--- config.mk ---
export PLATFORM = asap7
export DESIGN_NAME = iir_filter_mc
export DESIGN_NICKNAME = d
export VERILOG_FILES = /design/src/rtl/iir_pkg.sv /design/src/rtl/iir_mac.sv /design/src/rtl/iir_filter_mc.sv
export SDC_FILE = /design/constraint.sdc
export NUM_CORES = 1
export LEC_CHECK = 0
export BUFFER_PORTS_ARGS = -buffer_cell BUFx2_ASAP7_75t_R
export CORE_MARGIN = 2.5
export CORE_UTILIZATION = 40
export CORNER = BC
export DETAILED_ROUTE_END_ITERATION = 8
export GPL_ROUTABILITY_DRIVEN = 0
export GPL_TIMING_DRIVEN = 1
export SLEW_MARGIN = 20
export SYNTH_ARGS = -nofsm -noshare
export SYNTH_HDL_FRONTEND = slang
export SYNTH_SLANG_ARGS = --single-unit
--- constraint.sdc ---
# times in ps, capacitances in fF
create_clock -name CLK -period 2200 [get_ports CLK]
set_clock_uncertainty 10 [all_clocks]
set_input_delay 110 -clock CLK [delete_from_list [all_inputs] [get_ports CLK]]
set_output_delay 110 -clock CLK [all_outputs]
set_load 3 [all_outputs]
--- src/rtl/iir_pkg.sv ---
`default_nettype none
// ============================================================================
// Package  : iir_pkg
// Desc     : Shared FSM encoding and sizing helpers for the multi-cycle IIR core.
// Revision : 1.0 - initial release
// ============================================================================
package iir_pkg;

  typedef enum logic [1:0] {
    IDLE = 2'd0,
    MAC  = 2'd1,
    OUT  = 2'd2
  } iir_state_e;

  // Coefficient file holds b0..bN followed by a1..aN.
  function automatic int coef_aw(input int order);
    return $clog2(2 * order + 1);
  endfunction

  function automatic int acc_width(input int nb, input int cw, input int order);
    return nb + cw + coef_aw(order);
  endfunction

  // First address of the feedback (a) coefficient bank.
  function automatic int a_base(input int order);
    return order + 1;
  endfunction

endpackage
`default_nettype wire

--- src/rtl/iir_mac.sv ---
`default_nettype none
// ============================================================================
// Module   : iir_mac
// Desc     : Signed CW x NB multiplier feeding an add/subtract accumulator.
// Revision : 1.0 - initial release
// ============================================================================
module iir_mac #(
  parameter int NB = 10,
  parameter int CW = 12,
  parameter int AW = 27
) (
  input  logic                 clk,
  input  logic                 rst_n,
  input  logic                 i_clr,
  input  logic                 i_en,
  input  logic                 i_sub,
  input  logic signed [CW-1:0] i_coef,
  input  logic signed [NB-1:0] i_data,
  output logic signed [AW-1:0] o_acc
);

  logic signed [NB+CW-1:0] w_prod;
  logic signed [AW-1:0]    w_prod_ext;
  logic signed [AW-1:0]    r_acc;

  assign w_prod     = (NB+CW)'(i_coef) * (NB+CW)'(i_data);
  assign w_prod_ext = AW'(w_prod);

  always_ff @(posedge clk or negedge rst_n) begin
    if (!rst_n) begin
      r_acc <= '0;
    end else if (i_clr) begin
      r_acc <= '0;
    end else if (i_en) begin
      r_acc <= i_sub ? (r_acc - w_prod_ext) : (r_acc + w_prod_ext);
    end
  end

  assign o_acc = r_acc;

endmodule
`default_nettype wire

--- src/rtl/iir_filter_mc.sv ---
`default_nettype none
// ============================================================================
// Module   : iir_filter_mc
// Desc     : Parametrised direct-form-I IIR filter, one shared MAC, 2N+2 cycles
//            per sample behind a ready/valid handshake.
// Options  : IIR_SAT_EN - clamp the output to NB bits instead of wrapping.
// Revision : 1.0 - initial release
// ============================================================================
module iir_filter_mc
  import iir_pkg::*;
#(
  parameter int NB    = 10,
  parameter int CW    = 12,
  parameter int ORDER = 8,
  parameter int FRAC  = 9
) (
  input  logic                      CLK,
  input  logic                      RST_n,
  input  logic signed [NB-1:0]      DIN,
  input  logic                      VIN,
  output logic                      RDY,
  input  logic                      COEF_WE,
  input  logic [coef_aw(ORDER)-1:0] COEF_ADDR,
  input  logic signed [CW-1:0]      COEF_DATA,
  output logic signed [NB-1:0]      DOUT,
  output logic                      VOUT
);

  localparam int c_caw   = coef_aw(ORDER);
  localparam int c_acc_w = acc_width(NB, CW, ORDER);
  localparam int c_ntaps = 2 * ORDER + 1;
  localparam int c_abase = a_base(ORDER);
  localparam logic signed [c_acc_w-1:0] c_ymax = c_acc_w'((2 ** (NB - 1)) - 1);
  localparam logic signed [c_acc_w-1:0] c_ymin = c_acc_w'(-(2 ** (NB - 1)));

  iir_state_e               r_state, w_state_nxt;
  logic [c_caw-1:0]         r_tap, w_tap_nxt;
  logic                     w_accept, w_mac_en, w_mac_sub, w_out;
  logic signed [NB-1:0]     r_x    [0:ORDER];
  logic signed [NB-1:0]     r_y    [0:ORDER-1];
  logic signed [CW-1:0]     r_coef [0:c_ntaps-1];
  logic signed [CW-1:0]     w_coef;
  logic signed [NB-1:0]     w_data;
  logic signed [c_acc_w-1:0] w_acc, w_shift;
  logic signed [NB-1:0]     w_y;
  logic signed [NB-1:0]     r_dout;
  logic                     r_vout;
  logic                     w_unused_shift;

  always_ff @(posedge CLK or negedge RST_n) begin
    if (!RST_n) begin
      r_state <= IDLE;
      r_tap   <= '0;
    end else begin
      r_state <= w_state_nxt;
      r_tap   <= w_tap_nxt;
    end
  end

  always_comb begin
    w_state_nxt = r_state;
    w_tap_nxt   = r_tap;
    w_accept    = 1'b0;
    w_mac_en    = 1'b0;
    w_out       = 1'b0;
    case (r_state)
      IDLE: begin
        if (VIN) begin
          w_accept    = 1'b1;
          w_tap_nxt   = '0;
          w_state_nxt = MAC;
        end
      end
      MAC: begin
        w_mac_en = 1'b1;
        if (r_tap == c_caw'(c_ntaps - 1)) begin
          w_state_nxt = OUT;
        end else begin
          w_tap_nxt = r_tap + 1'b1;
        end
      end
      OUT: begin
        w_out       = 1'b1;
        w_state_nxt = IDLE;
      end
      default: w_state_nxt = IDLE;
    endcase
  end

  assign RDY       = (r_state == IDLE);
  assign w_mac_sub = (r_tap >= c_caw'(c_abase));

  // Operand select by tap compare keeps the index width independent of ORDER.
  always_comb begin
    w_coef = '0;
    w_data = '0;
    for (int k = 0; k < c_ntaps; k++) begin
      if (r_tap == c_caw'(k)) w_coef = r_coef[k];
    end
    for (int k = 0; k <= ORDER; k++) begin
      if (r_tap == c_caw'(k)) w_data = r_x[k];
    end
    for (int k = 0; k < ORDER; k++) begin
      if (r_tap == c_caw'(k + c_abase)) w_data = r_y[k];
    end
  end

  // x[n] lands in slot 0 at acceptance; history shifts only when the output is produced.
  always_ff @(posedge CLK or negedge RST_n) begin
    if (!RST_n) begin
      for (int k = 0; k <= ORDER; k++) r_x[k] <= '0;
      for (int k = 0; k < ORDER; k++) r_y[k] <= '0;
      for (int k = 0; k < c_ntaps; k++) r_coef[k] <= '0;
    end else begin
      if (w_accept) r_x[0] <= DIN;
      if (COEF_WE && (r_state == IDLE)) begin
        for (int k = 0; k < c_ntaps; k++) begin
          if (COEF_ADDR == c_caw'(k)) r_coef[k] <= COEF_DATA;
        end
      end
      if (w_out) begin
        for (int k = 1; k <= ORDER; k++) r_x[k] <= r_x[k-1];
        for (int k = 1; k < ORDER; k++) r_y[k] <= r_y[k-1];
        r_y[0] <= w_y;
      end
    end
  end

  iir_mac #(
    .NB (NB),
    .CW (CW),
    .AW (c_acc_w)
  ) u_mac (
    .clk    (CLK),
    .rst_n  (RST_n),
    .i_clr  (w_accept),
    .i_en   (w_mac_en),
    .i_sub  (w_mac_sub),
    .i_coef (w_coef),
    .i_data (w_data),
    .o_acc  (w_acc)
  );

  always_comb begin
    w_shift = w_acc >>> FRAC;
`ifdef IIR_SAT_EN
    if (w_shift > c_ymax) begin
      w_y = NB'(c_ymax);
    end else if (w_shift < c_ymin) begin
      w_y = NB'(c_ymin);
    end else begin
      w_y = NB'(w_shift);
    end
`else
    w_y = NB'(w_shift);
`endif
  end

  assign w_unused_shift = ^w_shift;

  always_ff @(posedge CLK or negedge RST_n) begin
    if (!RST_n) begin
      r_dout <= '0;
      r_vout <= 1'b0;
    end else begin
      r_vout <= w_out;
      if (w_out) r_dout <= w_y;
    end
  end

  assign DOUT = r_dout;
  assign VOUT = r_vout;

endmodule
`default_nettype wire

# Word-level counts from Yosys, hierarchy flattened
# Cells that the tools add are included.
dict set report classes {
  add_sub_neg 3
  mul 1
  n_div 0
  n_lt_le_gt_ge 1
  eq_ne 37
  shifts 0
  muxes 47
  bitwise 0
  n_reduce_logical 25
}
# cell n
set op_table {}
lappend op_table {{$mux W12} 17}
lappend op_table {{$mux W10} 17}
lappend op_table {{$mux W27} 3}
lappend op_table {{$eq A5 B4 Y1 const B} 16}
lappend op_table {{$eq A5 B3 Y1 const B} 8}
lappend op_table {{$reduce_and A2 Y1} 18}
lappend op_table {{$add A27 B22 Y27} 1}
lappend op_table {{$sub A27 B22 Y27} 1}
lappend op_table {{$mul A12 B10 Y22} 1}
lappend op_table {{$eq A5 B2 Y1 const B} 4}
lappend op_table {{$eq A5 B1 Y1 const B} 2}
lappend op_table {{$eq A5 B5 Y1 const B} 2}
lappend op_table {{$logic_not A5 Y1} 2}
lappend op_table {{$mux W5} 2}
lappend op_table {{$pmux W5 S2} 1}
lappend op_table {{$ne A2 B2 Y1 const B} 3}
lappend op_table {{$add A5 B1 Y5 const B} 1}
lappend op_table {{$ge A5 B4 Y1 const B} 1}
lappend op_table {{$mux W1} 4}
lappend op_table {{$mux W2} 2}
lappend op_table {{$pmux W2 S2} 1}
lappend op_table {{$reduce_bool A2 Y1} 2}
lappend op_table {{$reduce_and A3 Y1} 1}
lappend op_table {{$eq A2 B1 Y1 const B} 1}
lappend op_table {{other kinds (3)} 3}
dict set report word_totals {
  ff_bits 409
  latchBits 0
  ramBits 0
  rom_bits 0
  in_bits 31
  wordCells 152
  n_memories 0
}

# Logic depth before layout (Yosys ltp)
# Gate-level depths: netlist of the first run.
dict set report logic_depth {
  word_depth 23
  ltp_mapped 42
}

# Modules after synthesis
# Synthesis of the first run repeated with hierarchy kept, for this count alone.
dict set report hier_totals {
  cells_unflattened 2971
  area_unflattened_um2 411.841
}
# mod n_inst cells_per_inst area_per_inst_um2 seq_area_each_um2
set by_module_without_submodules {}
lappend by_module_without_submodules {iir_filter_mc 1 1940 293.291 144.809}
lappend by_module_without_submodules {iir_mac 1 1031 118.550 10.235}

# Worst setup path after synthesis of the first run
# No wires, ideal clock.
dict set report synth_path {
  path_type {reg2reg}
  start {register r_tap[0]}
  end {register u_mac.r_acc[18] (netlist: u_mac.o_acc[18])}
  arrival_ps 959.1
  slack_ps 1215.9
  path_stages_with_launch 38
  synth_period_minus_slack_ps 984.1
  path_cell_list {DFFASRHQNx1 BUFx3 OR5x1 BUFx3 BUFx2 OA22x2 AO32x1 AO32x1 OA211x2 AOI21x1 OR3x1 BUFx2 AND2x2 FAx1 INVx1 FAx1 XOR2x2 FAx1 (+2 left out) MAJx2 MAJx2 MAJx2 MAJx2 MAJx2 MAJx2 MAJx2 MAJx2 MAJx2 FAx1 AND2x2 OR4x1 XNOR2x2 AO221x1 OA33x2 AND4x2 XNOR2x1 AO32x1}
}
dict set report synth_between {
  elab_chain_cells 23
  elab_cells_between_ends 58
  classes_between {add/sub: 2; mul: 1; order compare: 1; eq/ne: 16; mux: 37; reduce/logical: 1}
}
# item line_no
set synth_rtl {}
lappend synth_rtl {{start, declared} iir_filter_mc.sv:37} ;# logic [c_caw-1:0] r_tap, w_tap_nxt;
lappend synth_rtl {{start signal, assigned} iir_filter_mc.sv:56} ;# r_tap <= w_tap_nxt;
lappend synth_rtl {{$logic_not A5 Y1} {iir_filter_mc.sv:98, iir_filter_mc.sv:101}}
lappend synth_rtl {{$mux W12 or $mux W10 (tied branches) (9 in series)} {iir_filter_mc.sv:98, iir_filter_mc.sv:101}}
lappend synth_rtl {{$mux W12 or $mux W10 (tied branches) (8 in series)} {iir_filter_mc.sv:98, iir_filter_mc.sv:104}}
lappend synth_rtl {{$mul A12 B10 Y22} iir_mac.sv:26} ;# assign w_prod = (NB+CW)'(i_coef) * (NB+CW)'(i_data);
lappend synth_rtl {{$add A27 B22 Y27 or $sub A27 B22 Y27 (tied branches)} iir_mac.sv:35} ;# r_acc <= i_sub ? (r_acc - w_prod_ext) : (r_acc + w_prod_ext);
lappend synth_rtl {{$mux W27 *} iir_mac.sv:35}
lappend synth_rtl {{$mux W27 *} iir_mac.sv:34} ;# end else if (i_en) begin
lappend synth_rtl {{$mux W27 *} iir_mac.sv:32} ;# end else if (i_clr) begin
lappend synth_rtl {{end signal, assigned} iir_mac.sv:35}
lappend synth_rtl {{end, declared} iir_mac.sv:24} ;# logic signed [AW-1:0] r_acc;
# Every way passes the cells marked *; elsewhere a longest branch is shown, timed or not. The select of a mux whose other input is x is not followed.
# A chain may end at the register's enable or synchronous reset.

# Worst setup path in the final report of the first run
dict set report layout_path {
  start {register r_tap[2]}
  end {register u_mac.r_acc[18] (netlist: u_mac.o_acc[18])}
}
# The elaborated chain is that of the path after synthesis.

==> results of run 1 <==
==> cell usage in the layout (no fill, tap or decap), drive strengths merged, types with 3 or more instances in the layout <==
| cell | netlist | final |
|---|---|---|
| AND2 | 105 | 105 |
| AND3 | 170 | 170 |
| AND4 | 14 | 14 |
| AND5 | 8 | 8 |
| AO21 | 140 | 140 |
| AO221 | 9 | 9 |
| AO31 | 3 | 3 |
| AO32 | 21 | 21 |
| AOI21 | 153 | 153 |
| BUF | 211 | 90 |
| CKINVDC | 0 | 3 |
| DFFASRHQN | 401 | 401 |
| FA | 99 | 99 |
| INV | 189 | 193 |
| MAJ | 27 | 27 |
| NAND2 | 188 | 188 |
| NAND3 | 3 | 3 |
| NOR2 | 124 | 124 |
| OA21 | 193 | 193 |
| OA211 | 40 | 40 |
| OA22 | 56 | 56 |
| OA222 | 17 | 17 |
| OA31 | 3 | 3 |
| OAI21 | 30 | 30 |
| OAI22 | 38 | 38 |
| OR2 | 38 | 38 |
| OR3 | 68 | 68 |
| OR4 | 20 | 20 |
| OR5 | 7 | 7 |
| TIEHI | 1 | 401 |
| XNOR2 | 76 | 76 |
| XOR2 | 30 | 30 |
==> per-layer routing <==
layer,track usage,wire (um),up-vias
M7,0,0,-
M1,-,-,8381
M6,0,0,0
M5,0.00855,129,2
M4,0.0167,864,88
M2,0.204,3380,14865
M3,0.163,4210,1543
==> cells in the mapped netlist, types with 13 or more instances <==
| cell | number | share of area |
|---|---|---|
| OA222x2 | 17 | 0.0081 |
| AND4x1 | 13 | 0.0036 |
| OA211x2 | 40 | 0.013 |
| AO32x1 | 21 | 0.0067 |
| BUFx2 | 191 | 0.038 |
| AND3x1 | 170 | 0.041 |
| AND2x2 | 105 | 0.025 |
| AO21x1 | 140 | 0.033 |
| OA21x2 | 193 | 0.054 |
| NOR2x1 | 124 | 0.030 |
| DFFASRHQNx1 | 401 | 0.42 |
| MAJx2 | 27 | 0.0097 |
| OR2x2 | 37 | 0.0088 |
| INVx1 | 186 | 0.022 |
| OR3x1 | 68 | 0.016 |
| FAx1 | 99 | 0.055 |
| NAND2x1 | 187 | 0.045 |
| XOR2x2 | 30 | 0.013 |
| OR4x1 | 20 | 0.0056 |
| AOI21x1 | 153 | 0.049 |
| OAI21x1 | 30 | 0.0096 |
| XNOR2x2 | 67 | 0.029 |
| OAI22x1 | 38 | 0.015 |
| OA22x2 | 56 | 0.022 |
==> sequential cells by signal (all words and copies together) (netlist names) <==
register / count
u_mac.o_acc: 19
r_y: 70
r_x: 90
r_state: 2
r_tap: 5
r_coef: 204
VOUT: 1
DOUT: 10
==> per-stage QoR <==
step	hold WS [ps]	worst slack (ps)	instance area, um2	utilization	instances
2_1_floorplan	27.2	1216	384	-	2893
3_3_place_gp	28.4	1046	380	0.420	3014
3_5_place_dp	29.0	1028	380	0.420	3014
4_1_cts	29.2	1029	390	0.431	3054
5_1_grt	15.3	982	391	0.432	3057
6_report	19.9	1019	391	0.432	3057
==> cell families after synthesis <==
logic type / share of synthesized area
DFF: 0.415
AOI/OAI and AO/OA: 0.222
and+or+nand+nor: 0.184
other: 0.000119
adders and majority gates: 0.0649
buffers and inverters: 0.0667
xor gates and xnor gates: 0.0468
==> worst max-delay path: cells and delay by family (launching register included) <==
kind | cells | cell delay [ps]
XOR/XNOR | 3 | 77
flip-flops | 1 | 100
AND/OR/NAND/NOR | 6 | 237
adder cells (fa/ha/maj) | 14 | 437
AO/OA/AOI/OAI | 8 | 186
buffers and inverters | 3 | 92
==> cell type report <==
type                       instances  area share
sequential                       401       0.389
timing repair buffer              57      0.0138
inverter                         189      0.0214
clock inverter                     7     0.00362
multi-input combinational       1691       0.485
clock buffer                      33      0.0220
tap                              278      0.0207
tie                              401      0.0448
==> worst max path at each step <==
stage                         from              end  slack (ps)  depth (start not counted)
final                     r_tap[2]  u_mac.o_acc[18]        1019                         34
after global routing      r_tap[2]  u_mac.o_acc[18]         982                         32
after CTS                 r_tap[2]  u_mac.o_acc[18]        1029                         34
after detailed placement  r_tap[2]  u_mac.o_acc[18]        1028                         32
after global placement    r_tap[0]  u_mac.o_acc[18]        1046                         33
after floorplan           r_tap[0]  u_mac.o_acc[18]        1216                         37
==> metrics.log, run 1 <==
[metrics] status: finished clean
[metrics] Max Buffers Root-to-Sink: 3
[metrics] number of vias after detailed routing: between 20000 and 25000
[metrics] CTS root buffer: BUFx8
[metrics] final setup vio count: 0
[metrics] Row Count: 111
[metrics] global-route usage over all layers: 0.0808
[metrics] most used flip-flop cell after synthesis: DFFASRHQNx1
[metrics] hpwl dp: roughly 5800 um
[metrics] total area of multi-input combinational cells: approximately 190 um2
[metrics] H-tree Lvls: 1
[metrics] count of antenna-violating nets left after detailed routing: 0
[metrics] Die Y-Extent: about 35 um
[metrics] worst reg-to-reg path cell count: 34
[metrics] peak fanout along the critical path: 26
[metrics] CP Data Required Time: between 2000 and 2500 ps
[metrics] setup bufs post-CTS: 0
[metrics] accumulated negative setup slack: 0 ps
[metrics] worst slew pin tran: 251 ps
[metrics] area delta synth->final: 6.83%
[metrics] RSZ-0062 raised after global routing: no
[metrics] total iterations of the first detailed-routing run: 5
[metrics] Reg2Reg Launch Point: r_tap[2]
[metrics] final worst path period share: 0.537
[metrics] worst flop-to-flop path endpoint: u_mac.o_acc[18]
[metrics] register clock-pin slew on the reported worst setup and hold paths: approximately 16 ps
[metrics] synthesized area: ~370 um2
[metrics] number of clock sinks: 401
[metrics] pins over their slew limit: 0
[metrics] worst hold path class: input pin to async pin
[metrics] warnings from Yosys: 1
[metrics] post-synth cell types: 48
[metrics] CTS Hold Bufs: 0
[metrics] Arr. time, crit path: 1230 ps
[metrics] Seq cells post-synth: between 400 and 500
[metrics] startpoint types: flip-flop
[metrics] total of max-cap violations: 0
[metrics] detailed-route DRC error count: 0
[metrics] Horiz. Die Dim: ~35 um
[metrics] total of fill cells in the finished design: between 4000 and 5000
[metrics] headroom to the max-slew limit: 0.214
[metrics] post-CTS resize count: 0
[metrics] Placeable Area: between 900 and 1000 um2
[metrics] die outline area: roughly 1200 um2
[metrics] I/O pin total: 43
[metrics] count of inserted antenna diode cells: 0
[metrics] share of layout cells above drive strength 1: 0.248
[metrics] wire length per cell after detailed routing: approximately 2.8 um
[metrics] clock tree from TritonCTS: done
[metrics] classification of the worst setup path: flip-flop to flip-flop
[metrics] cell repeated most along the worst path: MAJx2
[metrics] post-layout net count: 2893
[metrics] Setup crit end kind: flip-flop
[metrics] Reg2Reg Setup Slack: around 1000 ps
[metrics] average cell area after synthesis: approximately 0.15 um2
[metrics] via count of the first global-routing pass: about 22000
[metrics] post-layout minimum cycle time: around 1200 ps
[metrics] combined flip-flop and latch cell area: between 150 and 200 um2
[metrics] Largest stage delay, worst path: approximately 100 ps
[metrics] maximum number of pins on one net before global-route repair: 133
[metrics] number of hold violations in the final report: 0
[metrics] async set-or-reset flop fraction in the synthesized netlist: 1.00
[metrics] IO buf count: 42
[metrics] number of DRC markers after the initial detailed-route iteration: ~500
[metrics] maximum achievable frequency: roughly 850 MHz
[metrics] Final Routed Wirelength: around 8600 um
[metrics] cell with the biggest individual delay on the critical path: DFFASRHQNx1
[metrics] clock latency on the worst-skew pair: between 70 and 80 ps
[metrics] synthesized instance count: around 2500
[metrics] first-pass GRT wire length: 12900 um
[metrics] sum of overflow across all layers after global routing: 0
[metrics] Inserted Clock Buffers: 22
[metrics] fraction of the yosys area taken by sequential cells: 0.415
[metrics] via/cell ratio: just over 8
[metrics] effective utilization at floorplan: 0.405
Power of run 1 is left out: the tool's default activity adds up to more than one toggle a clock period on the data nets, which glitch-free logic cannot reach.
==> run 2: changes to the inputs <==
==> constraint.sdc (replaced) <==
# times in ps, capacitances in fF
create_clock -name CLK -period 990 [get_ports CLK]
set_clock_uncertainty 10 [all_clocks]
set_input_delay 49.5 -clock CLK [delete_from_list [all_inputs] [get_ports CLK]]
set_output_delay 49.5 -clock CLK [all_outputs]
set_load 3 [all_outputs]
==> metrics.log, run 2 (synthesis results as in run 1) <==
[metrics] H-tree Lvls: 1
[metrics] share of layout cells above drive strength 1: 0.290
[metrics] maximum achievable frequency: between 1000 and 1500 MHz
[metrics] clock latency on the worst-skew pair: 75 ps
[metrics] wire length per cell after detailed routing: between 2 and 3 um
[metrics] Die Y-Extent: 35.3 um
[metrics] number of flip-flops under the largest register name: 204
[metrics] CP Data Required Time: 1039 ps
[metrics] Horiz. Die Dim: between 30 and 40 um
[metrics] count of inserted antenna diode cells: 0
[metrics] pins over their slew limit: 0
[metrics] effective utilization at floorplan: 0.405
[metrics] leading registers by flop count: r_coef: 204 flops, r_x: 90 flops, r_y: 70 flops
[metrics] cell with the biggest individual delay on the critical path: FAx1
[metrics] most used cells in the layout excluding fill and tap cells: DFFASRHQNx1 (401), TIEHIx1 (401), OA21x2 (193), NAND2x1 (186), INVx1 (183)
[metrics] classification of the worst setup path: flip-flop to flip-flop
[metrics] worst hold path class: input pin to async pin
[metrics] Largest stage delay, worst path: roughly 53 ps
[metrics] register clock-pin slew on the reported worst setup and hold paths: roughly 15 ps
[metrics] sum of overflow across all layers after global routing: 0
[metrics] startpoint types: flip-flop
[metrics] I/O pin total: 43
[metrics] CTS root buffer: BUFx8
[metrics] headroom to the max-slew limit: 0.0661
[metrics] final setup vio count: 0
[metrics] total iterations of the first detailed-routing run: 4
[metrics] number of clock sinks: between 400 and 500
[metrics] maximum number of pins on one net before global-route repair: 143
[metrics] IO buf count: 42
[metrics] Arr. time, crit path: just over 1000 ps
[metrics] number of hold violations in the final report: 0
[metrics] peak fanout along the critical path: 10
[metrics] clock tree from TritonCTS: done
[metrics] register with the most flip-flops: r_coef
[metrics] die outline area: 1240 um2
[metrics] total of max-cap violations: 0
[metrics] final worst path period share: 0.979
[metrics] area delta synth->final: 10.3%
[metrics] Max Buffers Root-to-Sink: 3
[metrics] cell repeated most along the worst path: MAJx2
[metrics] M4 routed WL: 749 um
[metrics] Setup crit end kind: flip-flop
[metrics] via count of the first global-routing pass: 22103
[metrics] post-layout net count: approximately 3000
[metrics] Placeable Area: approximately 900 um2
[metrics] Row Count: 111
[metrics] global-route usage over all layers: 0.0800
[metrics] number of DRC markers after the initial detailed-route iteration: 688
[metrics] final core utilization: 0.446
[metrics] routed wl M3: between 4000 and 5000 um
[metrics] status: finished clean
[metrics] detailed-route DRC error count: 0
[metrics] number of vias after detailed routing: 25358
[metrics] count of antenna-violating nets left after detailed routing: 0
[metrics] first-pass GRT wire length: between 10000 and 15000 um
[metrics] post-layout minimum cycle time: approximately 970 ps
[metrics] Inserted Clock Buffers: 22
[metrics] hpwl dp: around 6000 um
[metrics] DRT M2 WL: 3460 um
[metrics] Final Routed Wirelength: 8600 um
[metrics] via/cell ratio: between 7 and 8
[metrics] worst slew pin tran: approximately 300 ps
-- run 2: cell type report --
class / instances / area, um2
Tap cell: 278 / 8.11
Multi-Input combinational cell: 1692 / 190
Fill cell: 4391 / 501
Inverter: 189 / 8.38
Sequential cell: 401 / 152
Timing Repair Buffer: 210 / 18.6
Clock buffer: 34 / 8.94
Clock inverter: 2 / 0.394
Tie cell: 401 / 17.5
-- run 2: timing repair --
| action | CTS | global route |
|---|---|---|
| setup buffers | 10 | 25 |
| setup endpoints to repair | 1 | 3 |
| resized for setup | 0 | 12 |
| hold buffers | 38 | 1 |
| pin swaps | 6 | 13 |
| cloned | 0 | 2 |
| hold endpoints to repair | 143 | 21 |
-- run 2: path summary, 6_finish.rpt --
path,start,to,slack (ps),cells past startpoint
hold reg to reg,r_x[1],r_x[1],29,1
max in group asynchronous,RST_n,r_x[25],771,6
hold / removal,RST_n,r_coef[125],3,4
min in group CLK,DIN[2],r_x[82],3,4
setup / recovery,r_tap[1],u_mac.o_acc[18],21,36
setup reg to reg,r_tap[1],u_mac.o_acc[18],21,36
-- run 2: metrics by stage --
step	hold WS [ps]	setup slack, ps	area [um2]	TNS [ps]	instances
5_1_grt	1.43	-0.793	404	-0.793	3207
3_3_place_gp	28.3	-3.32	387	-3.32	3093
2_1_floorplan	22.6	5.95	384	0	2893
4_1_cts	0.759	3.59	400	0	3177
3_5_place_dp	28.6	-12.8	387	-12.8	3093
6_report	3.16	21.1	404	0	3207
-- run 2: critical path: cells and delay by family, from the launching register on --
family,cells,cell delay (ps)
adders and majority gates,14,375
and+or+nand+nor,10,256
AOI/OAI and AO/OA,4,105
buffers and inverters,5,89
xor gates and xnor gates,3,70
DFF,1,43
-- run 2: metal layers --
layer	part of all wire	global-route usage	up-vias
M7	0	0	-
M6	0	0	0
M5	0.015	0.00820	0
M4	0.087	0.0136	66
M3	0.50	0.162	1528
M2	0.40	0.205	15074
M1	-	-	8690
Power of run 2 is left out for the same reason.
==> run 3: changes to the inputs <==
--- a/config.mk
+++ b/config.mk
@@ -6,7 +6,6 @@
 export NUM_CORES = 1
 export LEC_CHECK = 0
 export BUFFER_PORTS_ARGS = -buffer_cell BUFx2_ASAP7_75t_R
-export CORE_MARGIN = 2.5
 export CORE_UTILIZATION = 40
 export CORNER = BC
 export DETAILED_ROUTE_END_ITERATION = 8
==> metrics.log, run 3 (synthesis results as in run 1) <==
[metrics] maximum achievable frequency: just over 1000 MHz
[metrics] count of antenna-violating nets left after detailed routing: 0
[metrics] detailed-route DRC error count: 0
[metrics] via count of the first global-routing pass: 22494
[metrics] cell repeated most along the worst path: MAJx2
[metrics] number of DRC markers after the initial detailed-route iteration: 697
[metrics] final setup vio count: 0
[metrics] peak fanout along the critical path: 11
[metrics] cell area after placement: 387 um2
[metrics] clock tree from TritonCTS: done
[metrics] post-layout net count: between 3000 and 4000
[metrics] status: finished clean
[metrics] register clock-pin slew on the reported worst setup and hold paths: 18 ps
[metrics] die outline area: between 1000 and 1500 um2
[metrics] Die Y-Extent: 32.3 um
[metrics] first-pass GRT wire length: 13100 um
[metrics] wire length per cell after detailed routing: around 2.7 um
[metrics] share of layout cells above drive strength 1: 0.302
[metrics] total iterations of the first detailed-routing run: 4
[metrics] leading registers by flop count: r_coef: 204 flops, r_x: 90 flops, r_y: 70 flops
[metrics] Placeable Area: roughly 900 um2
[metrics] combined flip-flop and latch cell area: 152 um2
[metrics] via/cell ratio: 7.88
[metrics] Horiz. Die Dim: about 32 um
[metrics] Row Count: roughly 110
[metrics] area delta synth->final: 11.6%
[metrics] total of max-cap violations: 0
[metrics] count of inserted antenna diode cells: 0
[metrics] final core utilization: 0.451
[metrics] most used cells in the layout excluding fill and tap cells: DFFASRHQNx1 (401), TIEHIx1 (401), OA21x2 (193), NAND2x1 (185), INVx1 (184)
[metrics] number of clock sinks: roughly 400
[metrics] pins over their slew limit: 0
[metrics] total of fill cells in the finished design: approximately 4400
[metrics] hpwl dp: between 6000 and 7000 um
[metrics] register with the most flip-flops: r_coef
[metrics] Arr. time, crit path: a little over 1000 ps
[metrics] worst slew pin tran: around 250 ps
[metrics] classification of the worst setup path: flip-flop to flip-flop
[metrics] global-route usage over all layers: 0.0978
[metrics] CTS root buffer: BUFx8
[metrics] Max Buffers Root-to-Sink: 3
[metrics] IO buf count: 42
[metrics] Inserted Clock Buffers: 23
[metrics] final standard cell area without fillers: roughly 410 um2
[metrics] sum of overflow across all layers after global routing: 0
[metrics] Largest stage delay, worst path: between 50 and 60 ps
[metrics] CP Data Required Time: between 1000 and 1500 ps
[metrics] worst hold path class: input pin to flip-flop
[metrics] post-layout minimum cycle time: 966 ps
[metrics] startpoint types: flip-flop
[metrics] Final Routed Wirelength: approximately 8800 um
[metrics] worst hold-check slack: slightly above 4 ps
[metrics] number of flip-flops under the largest register name: about 200
[metrics] minimum setup slack after placement: -20.6 ps
[metrics] clock latency on the worst-skew pair: 73 ps
[metrics] number of hold violations in the final report: 0
[metrics] effective utilization at floorplan: 0.405
[metrics] I/O pin total: 43
[metrics] Setup crit end kind: flip-flop
[metrics] final worst path period share: 0.976
[metrics] headroom to the max-slew limit: 0.216
[metrics] number of vias after detailed routing: around 26000
[metrics] cell with the biggest individual delay on the critical path: DFFASRHQNx1
[metrics] H-tree Lvls: 1
[metrics] final setup margin: between 20 and 25 ps
[metrics] total area of multi-input combinational cells: ~190 um2
[metrics] maximum number of pins on one net before global-route repair: between 100 and 150
## run 3: metal layers
layer  GRT usage  routed length (um)
M2         0.247                3400
M3         0.204                4440
M4        0.0150                 805
M5        0.0103                 126
M6             0                   0
M7             0                   0
## run 3: final timing paths
kind / start / to / slack, ps / cells after the start
worst max-delay path: r_tap[1] / u_mac.o_acc[18] / 24 / 38
worst min-delay path: COEF_DATA[1] / r_coef[181] / 4 / 2
worst max register to register: r_tap[1] / u_mac.o_acc[18] / 24 / 38
worst min register to register: r_x[6] / r_x[6] / 29 / 1
max in group asynchronous: RST_n / r_coef[72] / 710 / 6
min in group asynchronous: RST_n / r_y[60] / 16 / 4
## run 3: repair_timing
item,4_1_cts,5_1_grt
endpoints found under the hold margin,164,1
setup buffers,13,61
pin swaps,12,42
gates resized for setup,4,34
setup endpoints to repair,2,3
hold buffers,44,1
gates cloned,0,5
## run 3: per-stage QoR
step,std cells,TNS (ps)
6_report,3250,0
5_1_grt,3250,-3.48
4_1_cts,3182,0
3_5_place_dp,3084,-34.6
3_3_place_gp,3084,-12.6
2_1_floorplan,2893,0
## run 3: area by class of cell
| type | count | share of cell area |
|---|---|---|
| repair buffers | 247 | 0.0542 |
| well taps | 278 | 0.0198 |
| flip-flops and latches | 401 | 0.372 |
| inverters | 189 | 0.0207 |
| multi-input cells | 1693 | 0.466 |
| clock buffers | 31 | 0.0207 |
| tie cells | 401 | 0.0429 |
| clock inverters | 10 | 0.00328 |
## run 3: critical path: cells and delay by family (launching register included)
| kind | cells | cell delay (ps) |
|---|---|---|
| xor+xnor | 3 | 67 |
| simple gates | 7 | 182 |
| flops | 1 | 53 |
| fa+ha+maj | 14 | 357 |
| compound gates | 6 | 117 |
| buf+inv | 8 | 152 |
Power of run 3 is left out for the same reason.
